==> config.mk <==
export PLATFORM = ihp-sg13g2
export DESIGN_NAME = fetch_unit_flat
export DESIGN_NICKNAME = d
export VERILOG_FILES = /design/src/rtl/fetch_unit_if.sv /design/src/rtl/fetch_unit.sv /design/src/flat_wrapper.sv
export SDC_FILE = /design/constraint.sdc
export NUM_CORES = 1
export LEC_CHECK = 0
export BUFFER_PORTS_ARGS = -buffer_cell sg13g2_buf_2
export CAP_MARGIN = 30
export CORE_MARGIN = 20
export CORE_UTILIZATION = 45
export CTS_BUF_LIST = sg13g2_buf_16
export DETAILED_ROUTE_END_ITERATION = 16
export PLACE_DENSITY = 0.68
export RECOVER_POWER = 50
export SETUP_SLACK_MARGIN = 0.02
export SLEW_MARGIN = 5
export SYNTH_ARGS = -nofsm -noshare
export SYNTH_HDL_FRONTEND = slang
export SYNTH_SLANG_ARGS = --single-unit
==> constraint.sdc <==
create_clock -name clk -period 1.44 [get_ports clk]
set_input_delay 0.144 -clock clk [delete_from_list [all_inputs] [get_ports clk]]
set_output_delay 0.144 -clock clk [all_outputs]
set_load 0.05 [all_outputs]
==> src/rtl/fetch_unit_if.sv <==
// Signal bundle between the fetch stage and its surroundings: ID-stage control,
// instruction memory, the IF/ID register outputs and RAS status.
interface fetch_unit_if #(
  parameter int PC_W    = 16,
  parameter int INSTR_W = 16
);
  logic               stall;
  logic [1:0]         PcSrc;
  logic               kill;
  logic               is_call;
  logic [PC_W-1:0]    jump_target;
  logic [PC_W-1:0]    branch_target;
  logic [PC_W-1:0]    imem_addr;
  logic [INSTR_W-1:0] imem_data;
  logic [INSTR_W-1:0] IF_ID_instr;
  logic [PC_W-1:0]    IF_ID_pc;
  logic               IF_ID_valid;
  logic [PC_W-1:0]    ret_addr;
  logic               ras_overflow;
  logic               ras_underflow;

  // The fetch unit is the slave; ID control and instruction memory act as master.
  modport slave (
    input  stall, PcSrc, kill, is_call, jump_target, branch_target, imem_data,
    output imem_addr, IF_ID_instr, IF_ID_pc, IF_ID_valid, ret_addr,
           ras_overflow, ras_underflow
  );

  modport master (
    output stall, PcSrc, kill, is_call, jump_target, branch_target, imem_data,
    input  imem_addr, IF_ID_instr, IF_ID_pc, IF_ID_valid, ret_addr,
           ras_overflow, ras_underflow
  );
endinterface

==> src/rtl/fetch_unit.sv <==
// Instruction-fetch stage with IF/ID pipeline register and a circular
// return-address stack for CALL/RET redirects.
module fetch_unit #(
  parameter int               PC_W      = 16,
  parameter int               INSTR_W   = 16,
  parameter int               RAS_DEPTH = 8,
  parameter logic [PC_W-1:0]  RESET_PC  = 16'h0000,
  parameter logic [INSTR_W-1:0] NOP_INSTR = 16'h0000
) (
  input logic        clk,
  input logic        reset,
  fetch_unit_if.slave bus
);

  localparam int PTR_W = $clog2(RAS_DEPTH);
  localparam int CNT_W = PTR_W + 1;

  typedef enum logic [1:0] {
    SRC_SEQ    = 2'd0,
    SRC_JUMP   = 2'd1,
    SRC_BRANCH = 2'd2,
    SRC_RAS    = 2'd3
  } pc_src_e;

  logic [PC_W-1:0]    r_pc;
  logic [INSTR_W-1:0] r_if_instr;
  logic [PC_W-1:0]    r_if_pc;
  logic               r_if_valid;

  logic [PC_W-1:0]    r_ras [RAS_DEPTH];
  logic [PTR_W-1:0]   r_sp;       // next free slot; top lives at r_sp-1
  logic [CNT_W-1:0]   r_count;
  logic               r_overflow;
  logic               r_underflow;

  pc_src_e            w_src;
  logic               w_redirect;
  logic               w_push;
  logic               w_pop;
  logic               w_ras_empty;
  logic               w_ras_full;
  logic [PTR_W-1:0]   w_top_idx;
  logic [PC_W-1:0]    w_ras_top;
  logic [PC_W-1:0]    w_pc_inc;
  logic [PC_W-1:0]    w_ret_push;
  logic [PC_W-1:0]    w_next_pc;

  assign w_src       = pc_src_e'(bus.PcSrc);
  assign w_redirect  = bus.kill & ~bus.stall;
  assign w_push      = w_redirect && (w_src == SRC_JUMP) && bus.is_call;
  assign w_pop       = w_redirect && (w_src == SRC_RAS);
  assign w_ras_empty = (r_count == '0);
  assign w_ras_full  = (r_count == CNT_W'(RAS_DEPTH));
  assign w_top_idx   = r_sp - 1'b1;
  assign w_ras_top   = w_ras_empty ? '0 : r_ras[w_top_idx];
  assign w_pc_inc    = r_pc + 1'b1;
  assign w_ret_push  = r_if_pc + 1'b1;

  // NOTE: every combinational output gets a default first so no latch is inferred.
  always_comb begin
    w_next_pc = w_pc_inc;
    if (w_redirect) begin
      unique case (w_src)
        SRC_SEQ:    w_next_pc = w_pc_inc;
        SRC_JUMP:   w_next_pc = bus.jump_target;
        SRC_BRANCH: w_next_pc = bus.branch_target;
        SRC_RAS:    w_next_pc = w_ras_empty ? RESET_PC : w_ras_top;
        default:    w_next_pc = w_pc_inc;
      endcase
    end
  end

  // NOTE: state registers use non-blocking assignments so every flop samples pre-edge values.
  always_ff @(posedge clk or posedge reset) begin
    if (reset) begin
      r_pc       <= RESET_PC;
      r_if_instr <= NOP_INSTR;
      r_if_pc    <= '0;
      r_if_valid <= 1'b0;
    end else if (!bus.stall) begin
      r_pc <= w_next_pc;
      if (w_redirect) begin
        r_if_instr <= NOP_INSTR;
        r_if_pc    <= r_pc;
        r_if_valid <= 1'b0;
      end else begin
        r_if_instr <= bus.imem_data;
        r_if_pc    <= r_pc;
        r_if_valid <= 1'b1;
      end
    end
  end

  always_ff @(posedge clk or posedge reset) begin
    if (reset) begin
      r_sp        <= '0;
      r_count     <= '0;
      r_overflow  <= 1'b0;
      r_underflow <= 1'b0;
    end else if (w_push) begin
      // A full stack wraps onto its oldest slot, so the count saturates.
      r_sp <= r_sp + 1'b1;
      if (w_ras_full) begin
        r_overflow <= 1'b1;
      end else begin
        r_count <= r_count + 1'b1;
      end
    end else if (w_pop) begin
      if (w_ras_empty) begin
        r_underflow <= 1'b1;
      end else begin
        r_sp    <= w_top_idx;
        r_count <= r_count - 1'b1;
      end
    end
  end

  // NOTE: the RAS storage is left unreset; r_count gates every read, so stale entries are never visible.
  always_ff @(posedge clk) begin
    if (w_push) begin
      r_ras[r_sp] <= w_ret_push;
    end
  end

  assign bus.imem_addr     = r_pc;
  assign bus.IF_ID_instr   = r_if_instr;
  assign bus.IF_ID_pc      = r_if_pc;
  assign bus.IF_ID_valid   = r_if_valid;
  assign bus.ret_addr      = w_ras_top;
  assign bus.ras_overflow  = r_overflow;
  assign bus.ras_underflow = r_underflow;

endmodule

==> src/flat_wrapper.sv <==
// flat-port wrapper written by rule: the top's interface ports become plain ports
module fetch_unit_flat 
#(
  parameter int               PC_W      = 16,
  parameter int               INSTR_W   = 16,
  parameter int               RAS_DEPTH = 8,
  parameter logic [PC_W-1:0]  RESET_PC  = 16'h0000,
  parameter logic [INSTR_W-1:0] NOP_INSTR = 16'h0000
)
  (clk, reset, bus_stall, bus_PcSrc, bus_kill, bus_is_call, bus_jump_target, bus_branch_target, bus_imem_data, bus_imem_addr, bus_IF_ID_instr, bus_IF_ID_pc, bus_IF_ID_valid, bus_ret_addr, bus_ras_overflow, bus_ras_underflow);
  fetch_unit_if #(.PC_W(PC_W), .INSTR_W(INSTR_W)) bus_i ();
  input logic clk;
  input logic reset;
  input wire logic [$bits(bus_i.stall)-1:0] bus_stall;
  input wire logic [$bits(bus_i.PcSrc)-1:0] bus_PcSrc;
  input wire logic [$bits(bus_i.kill)-1:0] bus_kill;
  input wire logic [$bits(bus_i.is_call)-1:0] bus_is_call;
  input wire logic [$bits(bus_i.jump_target)-1:0] bus_jump_target;
  input wire logic [$bits(bus_i.branch_target)-1:0] bus_branch_target;
  input wire logic [$bits(bus_i.imem_data)-1:0] bus_imem_data;
  output wire logic [$bits(bus_i.imem_addr)-1:0] bus_imem_addr;
  output wire logic [$bits(bus_i.IF_ID_instr)-1:0] bus_IF_ID_instr;
  output wire logic [$bits(bus_i.IF_ID_pc)-1:0] bus_IF_ID_pc;
  output wire logic [$bits(bus_i.IF_ID_valid)-1:0] bus_IF_ID_valid;
  output wire logic [$bits(bus_i.ret_addr)-1:0] bus_ret_addr;
  output wire logic [$bits(bus_i.ras_overflow)-1:0] bus_ras_overflow;
  output wire logic [$bits(bus_i.ras_underflow)-1:0] bus_ras_underflow;
  assign bus_i.stall = bus_stall;
  assign bus_i.PcSrc = bus_PcSrc;
  assign bus_i.kill = bus_kill;
  assign bus_i.is_call = bus_is_call;
  assign bus_i.jump_target = bus_jump_target;
  assign bus_i.branch_target = bus_branch_target;
  assign bus_i.imem_data = bus_imem_data;
  assign bus_imem_addr = bus_i.imem_addr;
  assign bus_IF_ID_instr = bus_i.IF_ID_instr;
  assign bus_IF_ID_pc = bus_i.IF_ID_pc;
  assign bus_IF_ID_valid = bus_i.IF_ID_valid;
  assign bus_ret_addr = bus_i.ret_addr;
  assign bus_ras_overflow = bus_i.ras_overflow;
  assign bus_ras_underflow = bus_i.ras_underflow;
  fetch_unit #(.PC_W(PC_W), .INSTR_W(INSTR_W), .RAS_DEPTH(RAS_DEPTH), .RESET_PC(RESET_PC), .NOP_INSTR(NOP_INSTR)) u_core (.clk(clk), .reset(reset), .bus(bus_i));
endmodule
Yosys cells after proc, flatten, opt, wreduce, memory -nomap -nowiden
Memories as Yosys holds them, arrays and structs flattened.
Cells that the tools add are included.
{"block": "word_totals", "mem_bits_rw": 128, "regBits": 58, "mem_count": 1}
{"memory": "u_core.r_ras", "words": 8, "width": 16, "read_ports": 1, "rd_ports_with_merged_regs": 0, "write_ports": 1, "line_no": "fetch_unit.sv:30", "text": "logic [PC_W-1:0] r_ras [RAS_DEPTH];"}
{"block": "op_classes", "addsub": 6, "n_eq_ne": 6, "n_mux": 15, "n_reduce_logical": 10, "bitwise": 3}
{"cell": "16-bit two-way mux", "count": 4}
{"cell": "16-bit case mux with 4 select lines", "count": 1}
{"cell": "16-bit by 1-bit adder with 16-bit output (second input constant)", "count": 2}
{"cell": "4-bit two-way mux", "count": 4}
{"cell": "3-bit two-way mux", "count": 3}
{"cell": "3-bit AND reduction", "count": 2}
{"cell": "4-bit by 1-bit adder with 4-bit output (second input constant)", "count": 1}
{"cell": "2-bit == test (second input constant)", "count": 2}
{"cell": "4-bit == test (second input constant)", "count": 1}
{"cell": "4-bit zero test", "count": 1}
{"cell": "2-bit AND reduction", "count": 2}
{"cell": "4-bit by 1-bit subtractor with 4-bit output (second input constant)", "count": 1}
{"cell": "3-bit by 1-bit adder with 3-bit output (second input constant)", "count": 1}
{"cell": "1-bit logical AND", "count": 3}
{"cell": "1-bit two-way mux", "count": 3}
{"cell": "3-bit by 1-bit subtractor with 3-bit output (second input constant)", "count": 1}
{"cell": "2-bit by 1-bit == test with 1-bit output (second input constant)", "count": 1}
{"cell": "2-bit zero test", "count": 1}
{"cell": "2-bit by 1-bit != test with 1-bit output (second input constant)", "count": 1}
{"cell": "2-bit != test (second input constant)", "count": 1}
{"cell": "1-bit inverter", "count": 2}
{"cell": "2-bit nonzero test", "count": 1}
{"cell": "1-bit bitwise AND", "count": 1}

Longest topological paths before layout
Gate-level depths: netlist (run 1).
{"block": "depth", "ltp_word": 6, "depth_mapped": 9, "mapped_depth_nobuf": 5}

Worst setup path after synthesis (run 1)
OpenSTA, ideal clock, no wires.
{"block": "synth_timing", "path_kind": "flip-flop to flip-flop", "from": "register u_core.r_if_pc[0], in the netlist u_core.bus.IF_ID_pc[0]", "to": "memory u_core.r_ras[0][15]", "arrival_time_ns": 1.391, "path_slack_ns": -0.083, "path_stages_with_launch": 7, "setup_ns": 0.131, "period_less_slack_ns": 1.523, "cell_sequence": "dfrbpq_1 -> buf_8 -> nand4_1 -> nor4_2 -> nand4_1 -> xor2_1 -> a21oi_1"}
{"block": "synth_via", "elab_chain_cells": 1}
{"element": "from (decl)", "line_no": "fetch_unit.sv:27", "text": "logic [PC_W-1:0] r_if_pc;"}
{"element": "from (signal assigned)", "line_no": "fetch_unit.sv:84", "text": "r_if_pc <= r_pc;"}
{"element": "from (signal assigned)", "line_no": "fetch_unit.sv:88", "text": "r_if_pc <= r_pc;"}
{"element": "16-bit by 1-bit adder with 16-bit output", "line_no": "fetch_unit.sv:57", "text": "assign w_ret_push = r_if_pc + 1'b1;"}
{"element": "to (decl)", "line_no": "fetch_unit.sv:30"}
Every way passes these cells.

Final worst setup path (run 1)
{"block": "layout_timing", "from": "register u_core.r_sp[1]", "to": "output port bus_ret_addr[3]"}
{"block": "layout_via", "elab_chain_cells": 3}
{"element": "from (decl)", "line_no": "fetch_unit.sv:31", "text": "logic [PTR_W-1:0] r_sp;"}
{"element": "from (signal assigned)", "line_no": "fetch_unit.sv:102", "text": "r_sp <= r_sp + 1'b1;"}
{"element": "from (signal assigned)", "line_no": "fetch_unit.sv:112", "text": "r_sp <= w_top_idx;"}
{"element": "3-bit by 1-bit subtractor with 3-bit output", "line_no": "fetch_unit.sv:54", "text": "assign w_top_idx = r_sp - 1'b1;"}
{"element": "memory 8 x 16 bit"}
{"element": "16-bit two-way mux", "line_no": "fetch_unit.sv:55", "text": "assign w_ras_top = w_ras_empty ? '0 : r_ras[w_top_idx];"}
{"element": "to (decl)", "line_no": "flat_wrapper.sv:25", "text": "output wire logic [$bits(bus_i.ret_addr)-1:0] bus_ret_addr;"}
Every way passes these cells.

==> results of run 1 <==
## logic make-up after synthesis
family                    after synthesis
muxes                                  55
and+or+nand+nor                       333
buffers and inverters                 124
other                                   1
DFF                                   186
AOI/OAI and AO/OA                     264
xor gates and xnor gates               20
## sequential cells by signal, summed over array words and instances (netlist names)
name / flops
u_core.bus.ras_overflow: 1
u_core.bus.IF_ID_instr: 16
u_core.r_count: 4
u_core.bus.imem_addr: 16
u_core.r_ras: 128
u_core.bus.ras_underflow: 1
u_core.bus.IF_ID_pc: 16
u_core.bus.IF_ID_valid: 1
u_core.r_sp: 3
## final cells by class
cell class	count	area, um2	share of cell area (%)
multi-input combinational	672	7210	30.7
sequential	186	9120	38.8
clock buffer	49	2220	9.46
clock inverter	6	32.7	0.139
tie	128	929	3.95
inverter	39	212	0.904
timing repair buffer	338	3770	16.0
## per-stage QoR
| stage | hold slack, ns | total power, mW | setup slack [ns] | instance area (um2) |
|---|---|---|---|---|
| floorplan | 0.255 | 13.1 | 0.0307 | 18000 |
| global route | 0.0612 | 23.9 | -0.162 | 23500 |
| CTS | 0.000167 | 22.8 | -0.109 | 23100 |
| detailed placement | 0.275 | 14.9 | -0.00199 | 19900 |
| global placement | 0.269 | 14.8 | 0.0139 | 19900 |
| finish | 0.125 | 23.0 | -0.102 | 23500 |
## final timing paths
path	cells after the start	endpoint	start
hold reg to reg	2	u_core.bus.ras_underflow$_DFFE_PP0P_	u_core.bus.ras_underflow$_DFFE_PP0P_
setup / recovery	7	bus_ret_addr[3]	u_core.r_sp[1]$_DFFE_PP0P_
max in group asynchronous	4	u_core.r_sp[0]$_DFFE_PP0P_	reset
setup reg to reg	13	u_core.bus.imem_addr[8]$_DFFE_PP0N_	u_core.r_sp[1]$_DFFE_PP0P_
min in group asynchronous	2	u_core.bus.IF_ID_pc[15]$_DFFE_PP0N_	reset
hold / removal	4	u_core.bus.imem_addr[15]$_DFFE_PP0N_	bus_branch_target[15]
## worst max-delay path, delay by kind of cell, from the launching register on
family	cells	cell delay, ns
buf+inv	3	0.32
compound gates	2	0.29
simple gates	2	0.28
flops	1	0.24
## Yosys cell counts
cell type  count  area share, %
dfrbpq_1     186             53
nor2_1       147            6.3
a21oi_1      138            7.3
o21ai_1       56            3.0
buf_1         53            2.3
nand2_1       51            2.2
a22oi_1       49            3.1
mux2_1        40            4.3
inv_1         39            1.2
buf_2         31            1.6
nand2b_1      21            1.1
nand3_1       20            1.1
mux4_1        15            3.4
a21o_1        14            1.0
nor2b_1       14           0.75
or2_1         13           0.69
xnor2_1       13            1.1
and2_1        10           0.53
nand4_1       10           0.64
nor3_1         9           0.48
and3_1         8           0.60
a221oi_1       7           0.60
nand3b_1       7           0.52
nor4_1         7           0.45
xor2_1         7           0.60
nor4_2         6           0.77
or3_1          4           0.30
and4_1         3           0.26
or4_1          2           0.17
buf_8          1           0.14
nor2_2         1          0.064
tiehi          1          0.043
## metal layers
layer / track usage [%] / vias up
Metal5: 0 / -
Metal4: 0.399 / 2
Metal3: 15.1 / 275
Metal2: 22.4 / 3955
Metal1: - / 4313
## layout by cell type (no fill, tap or decap), types with 21 or more instances in the layout
cell type / synthesis / layout
a21oi_1: 138 / 126
a22oi_1: 49 / 49
buf_1: 53 / 170
buf_16: 0 / 52
buf_2: 31 / 88
buf_8: 1 / 50
dfrbpq_1: 186 / 180
inv_1: 39 / 45
mux2_1: 40 / 39
nand2_1: 51 / 48
nand2b_1: 21 / 21
nor2_1: 147 / 128
o21ai_1: 56 / 56
tiehi: 1 / 128
## power by group through the flow
| stage | combinational, mW | sequential, mW | clock (mW) |
|---|---|---|---|
| floorplan | 3.17 | 9.91 | 0 |
| global placement | 5.11 | 9.64 | 0 |
| detailed placement | 5.19 | 9.68 | 0 |
| CTS | 6.29 | 9.64 | 6.89 |
| global route | 7.02 | 9.75 | 7.11 |
| finish | 6.51 | 9.63 | 6.87 |
## timing repair
action,CTS,global route
gates resized for setup,110,20
hold buffers,0,16
cloned,0,0
pin swaps,31,21
setup buffers,44,11
hold endpoints to repair,0,16
endpoints found under the setup margin,29,41
==> results.ini, run 1 <==
[place]
hpwlAfterDp_um=28900
globalplace.congestion=0.544
dp.cells=1298
portBuffers=121

[timing]
setup_viol=16
max_freq_mhz=649
finalCritPeriodShare_pct=107
max-slew-margin-rel_pct=81.6
fin_tns_setup_ns=-0.686
worst_pin_slew_ns=0.461
drv_slew=0
finalClockSkew_ns=0.0182
rsz0062_at_grt=yes
period_needed_ns=1.54
drv_fanout=1
fin_ws_ns=-0.102
hold_viol=0

[floorplan]
coreArea_um2=36700
die_height_um=235
taps=0
rows=50
die_w_um=235
die_area_um2=55100
initial_core_util_pct=46.4
io_pins=122

[pwr]
p_clk_share_pct=29.8
peakVddDrop_mv=15.5
powerDensity_nw_per_um2=980
power_leakage_nw=1030
swShare_pct=26.5
p_switching_mw=6.11
combPwrFrac_pct=28.3
power.internal_mw=16.9
pwr-share-seq_pct=41.9

[routing]
drc_errors=0
dr_wl_metal3_um=17900
drt_iter0_drc=455
post_drt_wl_per_cell_um=28.2
firstDrtPassIters=5
wirelength_um=40000
routed.top_layer=Metal5
vias=8545
viasPerCell=6.03
ant_nets=0
wl_metal2_um=20000
routed-wl-metal4_um=2090

[synthesis]
synthSimpleGateAreaFrac_pct=16.8
avgSynthCellArea_um2=17.3
synth-compound-area-share_pct=15.1
syn_area_um2=17000
netlist-cell-type-count=32
muxShareOfSynthArea_pct=7.61
synth-xor-area-share_pct=1.70
synth_comb_area_leader=simple AND/OR/NAND/NOR gates
syn_inst=983
yosys_warnings=1
ys_ff_latch=186
ys_seq_area_share_pct=53.5

[setup_path]
start_kind=flip-flop
cp_max_fo=7
cp-end-kind=output port
reg2reg_slack_ns=-0.07
required_ns=1.30
cpPeakStageDelay_ns=0.24
path_cells=buf_8 > nor2_2 > buf_8 > a221oi_1 > o21ai_1 > and2_2 > buf_8
crit_top_cell=buf_8
criticalPathCategory=reg2out
worstPathArrival_ns=1.40
cp_slowest_cell=dfrbpq_2

[clocking]
path_clk_slew_ns=0.02
cts_tree=done
root_buffer=buf_16
cts.sinks=186
cts_max_level=5
ctsLongestPathBuffers=3
cts_inserted_buffers=49
clk_latency_ns=0.30

[worst_hold_path]
hp-class=in2reg

[final_layout]
drive_above_1_share_pct=18.2
post-route-util_pct=63.9
insertedDiodeCount=0
layout.nets=1469
syn_to_final_growth_pct=37.8
fill_cells=1735
layout.cells.non_filler=1418

[global_routing]
gr-total-overflow=0
grt_pass1_vias=8539
grt_max_degree=17
globalRouteTotalUtil_pct=9.27
antenna_found_initial=0
grt_pass1_wl_um=59600

[outcome]
violations=max-fanout violations, negative setup slack
status=complete, but fails checks

[job]
cap_viol_max_count=0

Power figures use the tool's default switching activity.
==> run 2: changes to the inputs <==
Settings changed: GPL_ROUTABILITY_DRIVEN from default to 0, REMOVE_ABC_BUFFERS from default to 1.
==> run 2 against run 1 <==
The run still ends with max-fanout violations, negative setup slack unresolved. Highest routed layer unchanged. Sequential share of layout area is 0.55 points higher. Global-route usage is 0.56 points higher. Clock power hardly changed. Maximum frequency is 3.3% higher. Largest power group unchanged. Sequential cell count stayed put.
==> results.ini, run 2 (synthesis results as in run 1) <==
[outcome]
status=complete, but fails checks
violations=max-fanout violations, negative setup slack

[worst_hold_path]
hold_start=bus_imem_data[7]
min_to=u_core.bus.IF_ID_instr[7]$_DFFE_PP0N_
hp-class=in2reg
hold_depth=3  ; -1

[routing]
firstDrtPassIters=4  ; -1
ant_nets=0  ; unchanged
vias=8389  ; -1.8%
post_drt_wl_per_cell_um=29.6  ; +4.9%
drt_iter0_drc=453  ; -0.44%
viasPerCell=5.98  ; -0.71%
drc_errors=0  ; unchanged
wirelength_um=41500  ; +3.7%

[floorplan]
die_w_um=235  ; unchanged
die_height_um=235  ; unchanged
die_area_um2=55100  ; unchanged
initial_core_util_pct=46.4  ; unchanged
io_pins=122  ; unchanged
taps=0  ; unchanged
coreArea_um2=36700  ; unchanged
rows=50  ; unchanged

[timing]
fin_ws_ns=-0.0521  ; +0.0495 ns
rsz0062_at_grt=yes
worst_pin_slew_ns=0.428  ; -0.0321 ns
drv_slew=0  ; unchanged
finalCritPeriodShare_pct=104  ; -3.4 points
max_freq_mhz=670  ; +3.3%
setup_viol=9  ; -7
period_needed_ns=1.49  ; -0.0495 ns
max-slew-margin-rel_pct=82.9  ; +1.3 points
drv_fanout=1  ; unchanged
fin_tns_setup_ns=-0.287  ; +0.400 ns
hold_viol=0  ; unchanged
finalClockSkew_ns=0.00294  ; -0.0152 ns

[setup_path]
crit_top_cell=buf_8
criticalPathCategory=reg2out
reg2reg_to=u_core.bus.imem_addr[3]$_DFFE_PP0N_
cpPeakStageDelay_ns=0.22  ; -0.02 ns
reg2reg_slack_ns=0.01  ; +0.08 ns
worstPathArrival_ns=1.35  ; -0.05 ns
r2r-start=u_core.r_sp[1]$_DFFE_PP0P_
cp_max_fo=8  ; +1
cp-end-kind=output port
path_cells=buf_16 > buf_1 > buf_8 > buf_8 > a21o_1 > a22oi_1 > a21oi_2 > nor2_2 > nor2_2 > buf_8
cp_slowest_cell=dfrbpq_2
required_ns=1.30  ; about the same
worst-r2r-cell-count=12  ; -1
start_kind=flip-flop

[global_routing]
antenna_found_initial=0  ; unchanged
gr-total-overflow=0  ; unchanged
globalRouteTotalUtil_pct=9.82  ; +0.56 points
grt_max_degree=17  ; unchanged
grt_pass1_wl_um=61400  ; +3.0%
grt_pass1_vias=8419  ; -1.4%

[clocking]
ctsLongestPathBuffers=3  ; unchanged
hold_buffers=0  ; unchanged
cts_max_level=5  ; unchanged
path_clk_slew_ns=0.02  ; about the same
cts_tree=done
cts.sinks=186  ; unchanged
clk_latency_ns=0.29  ; about the same
cts_inserted_buffers=49  ; unchanged
root_buffer=buf_16

[pwr]
powerDensity_nw_per_um2=997  ; +1.8%
power_leakage_nw=1040  ; +0.50%
fin_total_pwr_mw=23.1  ; +0.34%
peakVddDrop_mv=27.8  ; +80%

[final_layout]
largest_register=u_core.r_ras
syn_to_final_growth_pct=35.8
layout.nets=1453  ; -1.1%
layout_common_cells=183 x buf_1, 183 x dfrbpq_1, 132 x nor2_1, 128 x tiehi, 126 x a21oi_1
largest_reg_flops=128  ; unchanged
fill_cells=1813  ; +4.5%
drive_above_1_share_pct=16.7  ; -1.5 points
insertedDiodeCount=0  ; unchanged

[place]
pre_cts_ws_ns=-0.0362  ; -0.0342 ns
hpwlAfterDp_um=31600  ; +9.1%
portBuffers=121  ; unchanged

[job]
cap_viol_max_count=0  ; unchanged

[run 2: timing repair]
action / 4_1_cts / 5_1_grt
pin swaps: 18 / 33
endpoints found under the setup margin: 50 / 74
gates resized for setup: 89 / 43
setup buffers: 23 / 18
[run 2: metal layers]
layer / vias up / wire length, um / GRT usage (%)
Metal1: 4292 / - / -
Metal2: 3855 / 21300 / 24.1
Metal3: 238 / 18400 / 15.9
Metal4: 4 / 1800 / 0.239
Metal5: - / 13 / 0
[run 2: cell type report]
type | count | area, um2 | area share [%]
tie cells | 128 | 929 | 4.01
repair buffers | 322 | 3450 | 14.9
inverters | 39 | 220 | 0.948
clock buffers | 49 | 2220 | 9.60
flip-flops and latches | 186 | 9120 | 39.4
multi-input cells | 672 | 7190 | 31.0
clock inverters | 6 | 32.7 | 0.141
[run 2: worst max-delay path by stage]
stage / to / slack [ns] / start / depth (start not counted)
final: bus_ret_addr[11] / -0.05 / u_core.r_sp[1]$_DFFE_PP0P_ / 10
after CTS: bus_ret_addr[3] / -0.04 / u_core.r_sp[1]$_DFFE_PP0P_ / 7
after detailed placement: u_core.r_ras[2][12]$_DFFE_PP_ / -0.04 / u_core.r_sp[1]$_DFFE_PP0P_ / 8
after floorplan: u_core.r_ras[2][0]$_DFFE_PP_ / -1.15 / u_core.r_sp[1]$_DFFE_PP0P_ / 3
after global routing: bus_ret_addr[14] / -0.12 / u_core.r_sp[1]$_DFFE_PP0P_ / 8
after global placement: bus_ret_addr[8] / 0.01 / u_core.r_sp[2]$_DFFE_PP0P_ / 8
[run 2: where the power goes]
part / switching (mW) / internal (mW)
logic: 3.62 / 3.01
clock network: 1.92 / 4.94
registers: 0.597 / 9.01
[run 2: stage by stage]
| step | std cells | hold WS, ns | util (%) | instance area (um2) |
|---|---|---|---|---|
| 5_1_grt | 1402 | 0.0311 | 63.0 | 23200 |
| 3_3_place_gp | 1308 | 0.272 | 53.8 | 19800 |
| 4_1_cts | 1385 | 0.0195 | 61.9 | 22700 |
| 3_5_place_dp | 1308 | 0.274 | 53.8 | 19800 |
| 2_1_floorplan | 1025 | 0.219 | - | 17300 |
| 6_report | 1402 | 0.0435 | 63.0 | 23200 |
[run 2: critical path, delay by kind of cell (launching register included)]
family          cells  cell delay [ns]
flops               1             0.22
buf+inv             5             0.44
compound gates      3             0.26
simple gates        2             0.12
==> run 3: changes to the inputs <==
Settings changed: CORE_MARGIN 20 to 24.
==> run 3 against run 2 <==
The flow still finishes with violations (max-fanout violations, negative setup slack). Setup slack lost 0.081 ns. Non-clock buffer count is 7 higher. Sequential power rose by 0.5%. Sequential share of layout area fell by 0.15 points. Die area up 6.9%. Combinational power down 1%. Critical path depth down 3. Maximum frequency shrank 5.2%. Highest routed layer is now Metal4. Via count is 0.98% higher. Largest cell class unchanged.
==> results.ini, run 3 (synthesis results as in run 1) <==
[routing]
ant_nets=0  ; unchanged
post_drt_wl_per_cell_um=29.7  ; +0.27%
firstDrtPassIters=5  ; +1
viasPerCell=6.01  ; +0.48%
drc_errors=0  ; unchanged
wirelength_um=41800  ; +0.77%
vias=8471  ; +0.98%
drt_iter0_drc=486  ; +7.3%

[timing]
max-slew-margin-rel_pct=83.5  ; +0.63 points
setup_viol=14  ; +5
max_freq_mhz=636  ; -5.2%
finalClockSkew_ns=0.00400  ; +0.00106 ns
period_needed_ns=1.57  ; +0.0814 ns
worst_pin_slew_ns=0.413  ; -0.0157 ns
drv_fanout=1  ; unchanged
drv_slew=0  ; unchanged
finalCritPeriodShare_pct=109  ; +5.7 points
fin_ws_ns=-0.134  ; -0.0814 ns
rsz0062_at_grt=yes
hold_viol=0  ; unchanged

[global_routing]
gr-total-overflow=0  ; unchanged
grt_max_degree=17  ; unchanged
globalRouteTotalUtil_pct=9.25  ; -0.58 points
grt_pass1_wl_um=61600  ; +0.32%
antenna_found_initial=0  ; unchanged
grt_pass1_vias=8464  ; +0.53%

[setup_path]
cp_max_fo=6  ; -2
criticalPathCategory=reg2out
path_cells=buf_8 > mux2_1 > a221oi_1 > o21ai_1 > buf_1 > and2_2 > buf_8
r2r-start=u_core.r_sp[1]$_DFFE_PP0P_
critPathTopFamily=compound AO/OA/AOI/OAI gates
start_kind=flip-flop
cpPeakStageDelay_ns=0.24  ; +0.02 ns
required_ns=1.30  ; about the same
cp-end-kind=output port
worstPathArrival_ns=1.43  ; +0.08 ns
reg2reg_slack_ns=-0.10  ; -0.11 ns
timing.critical_path.buf_inv=3  ; -2
path_depth=7  ; -3
cp_slowest_cell=dfrbpq_2
crit_top_cell=buf_8
startpoint=u_core.r_sp[1]$_DFFE_PP0P_
worst-r2r-cell-count=11  ; -1

[place]
place_area_um2=19900  ; +0.58%
portBuffers=121  ; unchanged
hpwlAfterDp_um=31900  ; +1.2%
pre_cts_ws_ns=-0.0471  ; -0.0109 ns

[pwr]
powerDensity_nw_per_um2=992  ; -0.57%
swShare_pct=26.6  ; +0.055 points
combPwrFrac_pct=28.4  ; -0.3 points
peakVddDrop_mv=26.1  ; -6.0%
p_clk_share_pct=29.7  ; about the same
power.internal_mw=16.9  ; -0.26%
p_switching_mw=6.14  ; about the same
power_leakage_nw=1030  ; -0.56%
pwr-share-seq_pct=41.9  ; +0.3 points

[final_layout]
layout.nets=1460  ; +0.48%
largest_reg_flops=128  ; unchanged
stdcell_area_um2=23200  ; +0.39%
layout_commonest_cell=dfrbpq_1
drive_above_1_share_pct=19.1  ; +2.4 points
insertedDiodeCount=0  ; unchanged
layout_common_cells=182 x dfrbpq_1, 169 x buf_1, 129 x nor2_1, 128 x tiehi, 119 x a21oi_1
post-route-util_pct=63.3  ; +0.25 points
largest_register=u_core.r_ras
syn_to_final_growth_pct=36.3

[worst_hold_path]
hold_depth=3  ; unchanged
hold_start=bus_imem_data[6]
hp-class=in2reg

[floorplan]
taps=0  ; unchanged
initial_core_util_pct=46.4  ; unchanged
die_w_um=243  ; +3.4%
die_height_um=243  ; +3.4%
die_area_um2=58900  ; +6.9%
coreArea_um2=36700  ; unchanged
rows=50  ; unchanged
io_pins=122  ; unchanged

[clocking]
root_buffer=buf_16
cts_tree=done
path_clk_slew_ns=0.02  ; about the same
cts_inserted_buffers=49  ; unchanged
hold_buffers=0  ; unchanged
cts_max_level=5  ; unchanged
clk_latency_ns=0.29  ; about the same
cts.sinks=186  ; unchanged
ctsLongestPathBuffers=3  ; unchanged

[job]
cap_viol_max_count=0  ; unchanged

[outcome]
status=complete, but fails checks
violations=max-fanout violations, negative setup slack

run 3: cell count changes in the layout (fill, tap and decap cells not counted), sizes merged:
cell / change
buf: +7
run 3: path summary, 6_finish.rpt:
path	endpoint
setup / recovery	bus_ret_addr[3]
hold / removal	u_core.bus.IF_ID_instr[6]$_DFFE_PP0N_
setup reg to reg	u_core.bus.imem_addr[3]$_DFFE_PP0N_
hold reg to reg	u_core.bus.ras_overflow$_DFFE_PP0P_
max in group asynchronous	u_core.bus.IF_ID_pc[0]$_DFFE_PP0N_
min in group asynchronous	u_core.bus.IF_ID_instr[2]$_DFFE_PP0N_
run 3: what timing repair did:
| action | in CTS | in global routing |
|---|---|---|
| gates resized for setup | 78 | 52 |
| endpoints found under the hold margin | 0 | 0 |
| setup endpoints to repair | 68 | 59 |
| pin swaps | 24 | 30 |
| setup buffers | 37 | 21 |
run 3: metal layers:
metal | wire length (um) | global-route usage [%]
Metal4 | 1300 | 0.126
Metal2 | 21300 | 22.3
Metal5 | 0 | 0
Metal3 | 19200 | 15.3
run 3: cell type report:
class,instances,area (um2)
Fill cell,1797,13500
Sequential cell,186,9120
Tie cell,128,929
Clock buffer,49,2220
Timing Repair Buffer,329,3480
Inverter,39,216
Multi-Input combinational cell,672,7250
Clock inverter,6,32.7
run 3: power groups by stage:
stage	Clock, mW	Sequential (mW)	Combinational, mW
6_report	6.85	9.66	6.55
2_1_floorplan	0	10.2	2.82
3_3_place_gp	0	9.65	5.20
3_5_place_dp	0	9.68	5.28
5_1_grt	7.09	9.77	7.03
4_1_cts	6.88	9.66	6.15
run 3: tightest hold or removal path, delay by kind of cell:
family	cells	cell delay (ns)
buffers and inverters	2	0.09
AOI/OAI and AO/OA	1	0.06
run 3: per-stage QoR:
step	TNS [ns]	power (mW)	hold slack, ns	std cells
after floorplan	-126.60	13.0	0.219	1025
after global placement	-0.565	14.9	0.272	1302
after detailed placement	-0.605	15.0	0.275	1302
after CTS	-0.835	22.7	0.00341	1394
after global routing	-2.44	23.9	0.0173	1409
final	-0.918	23.1	0.0357	1409
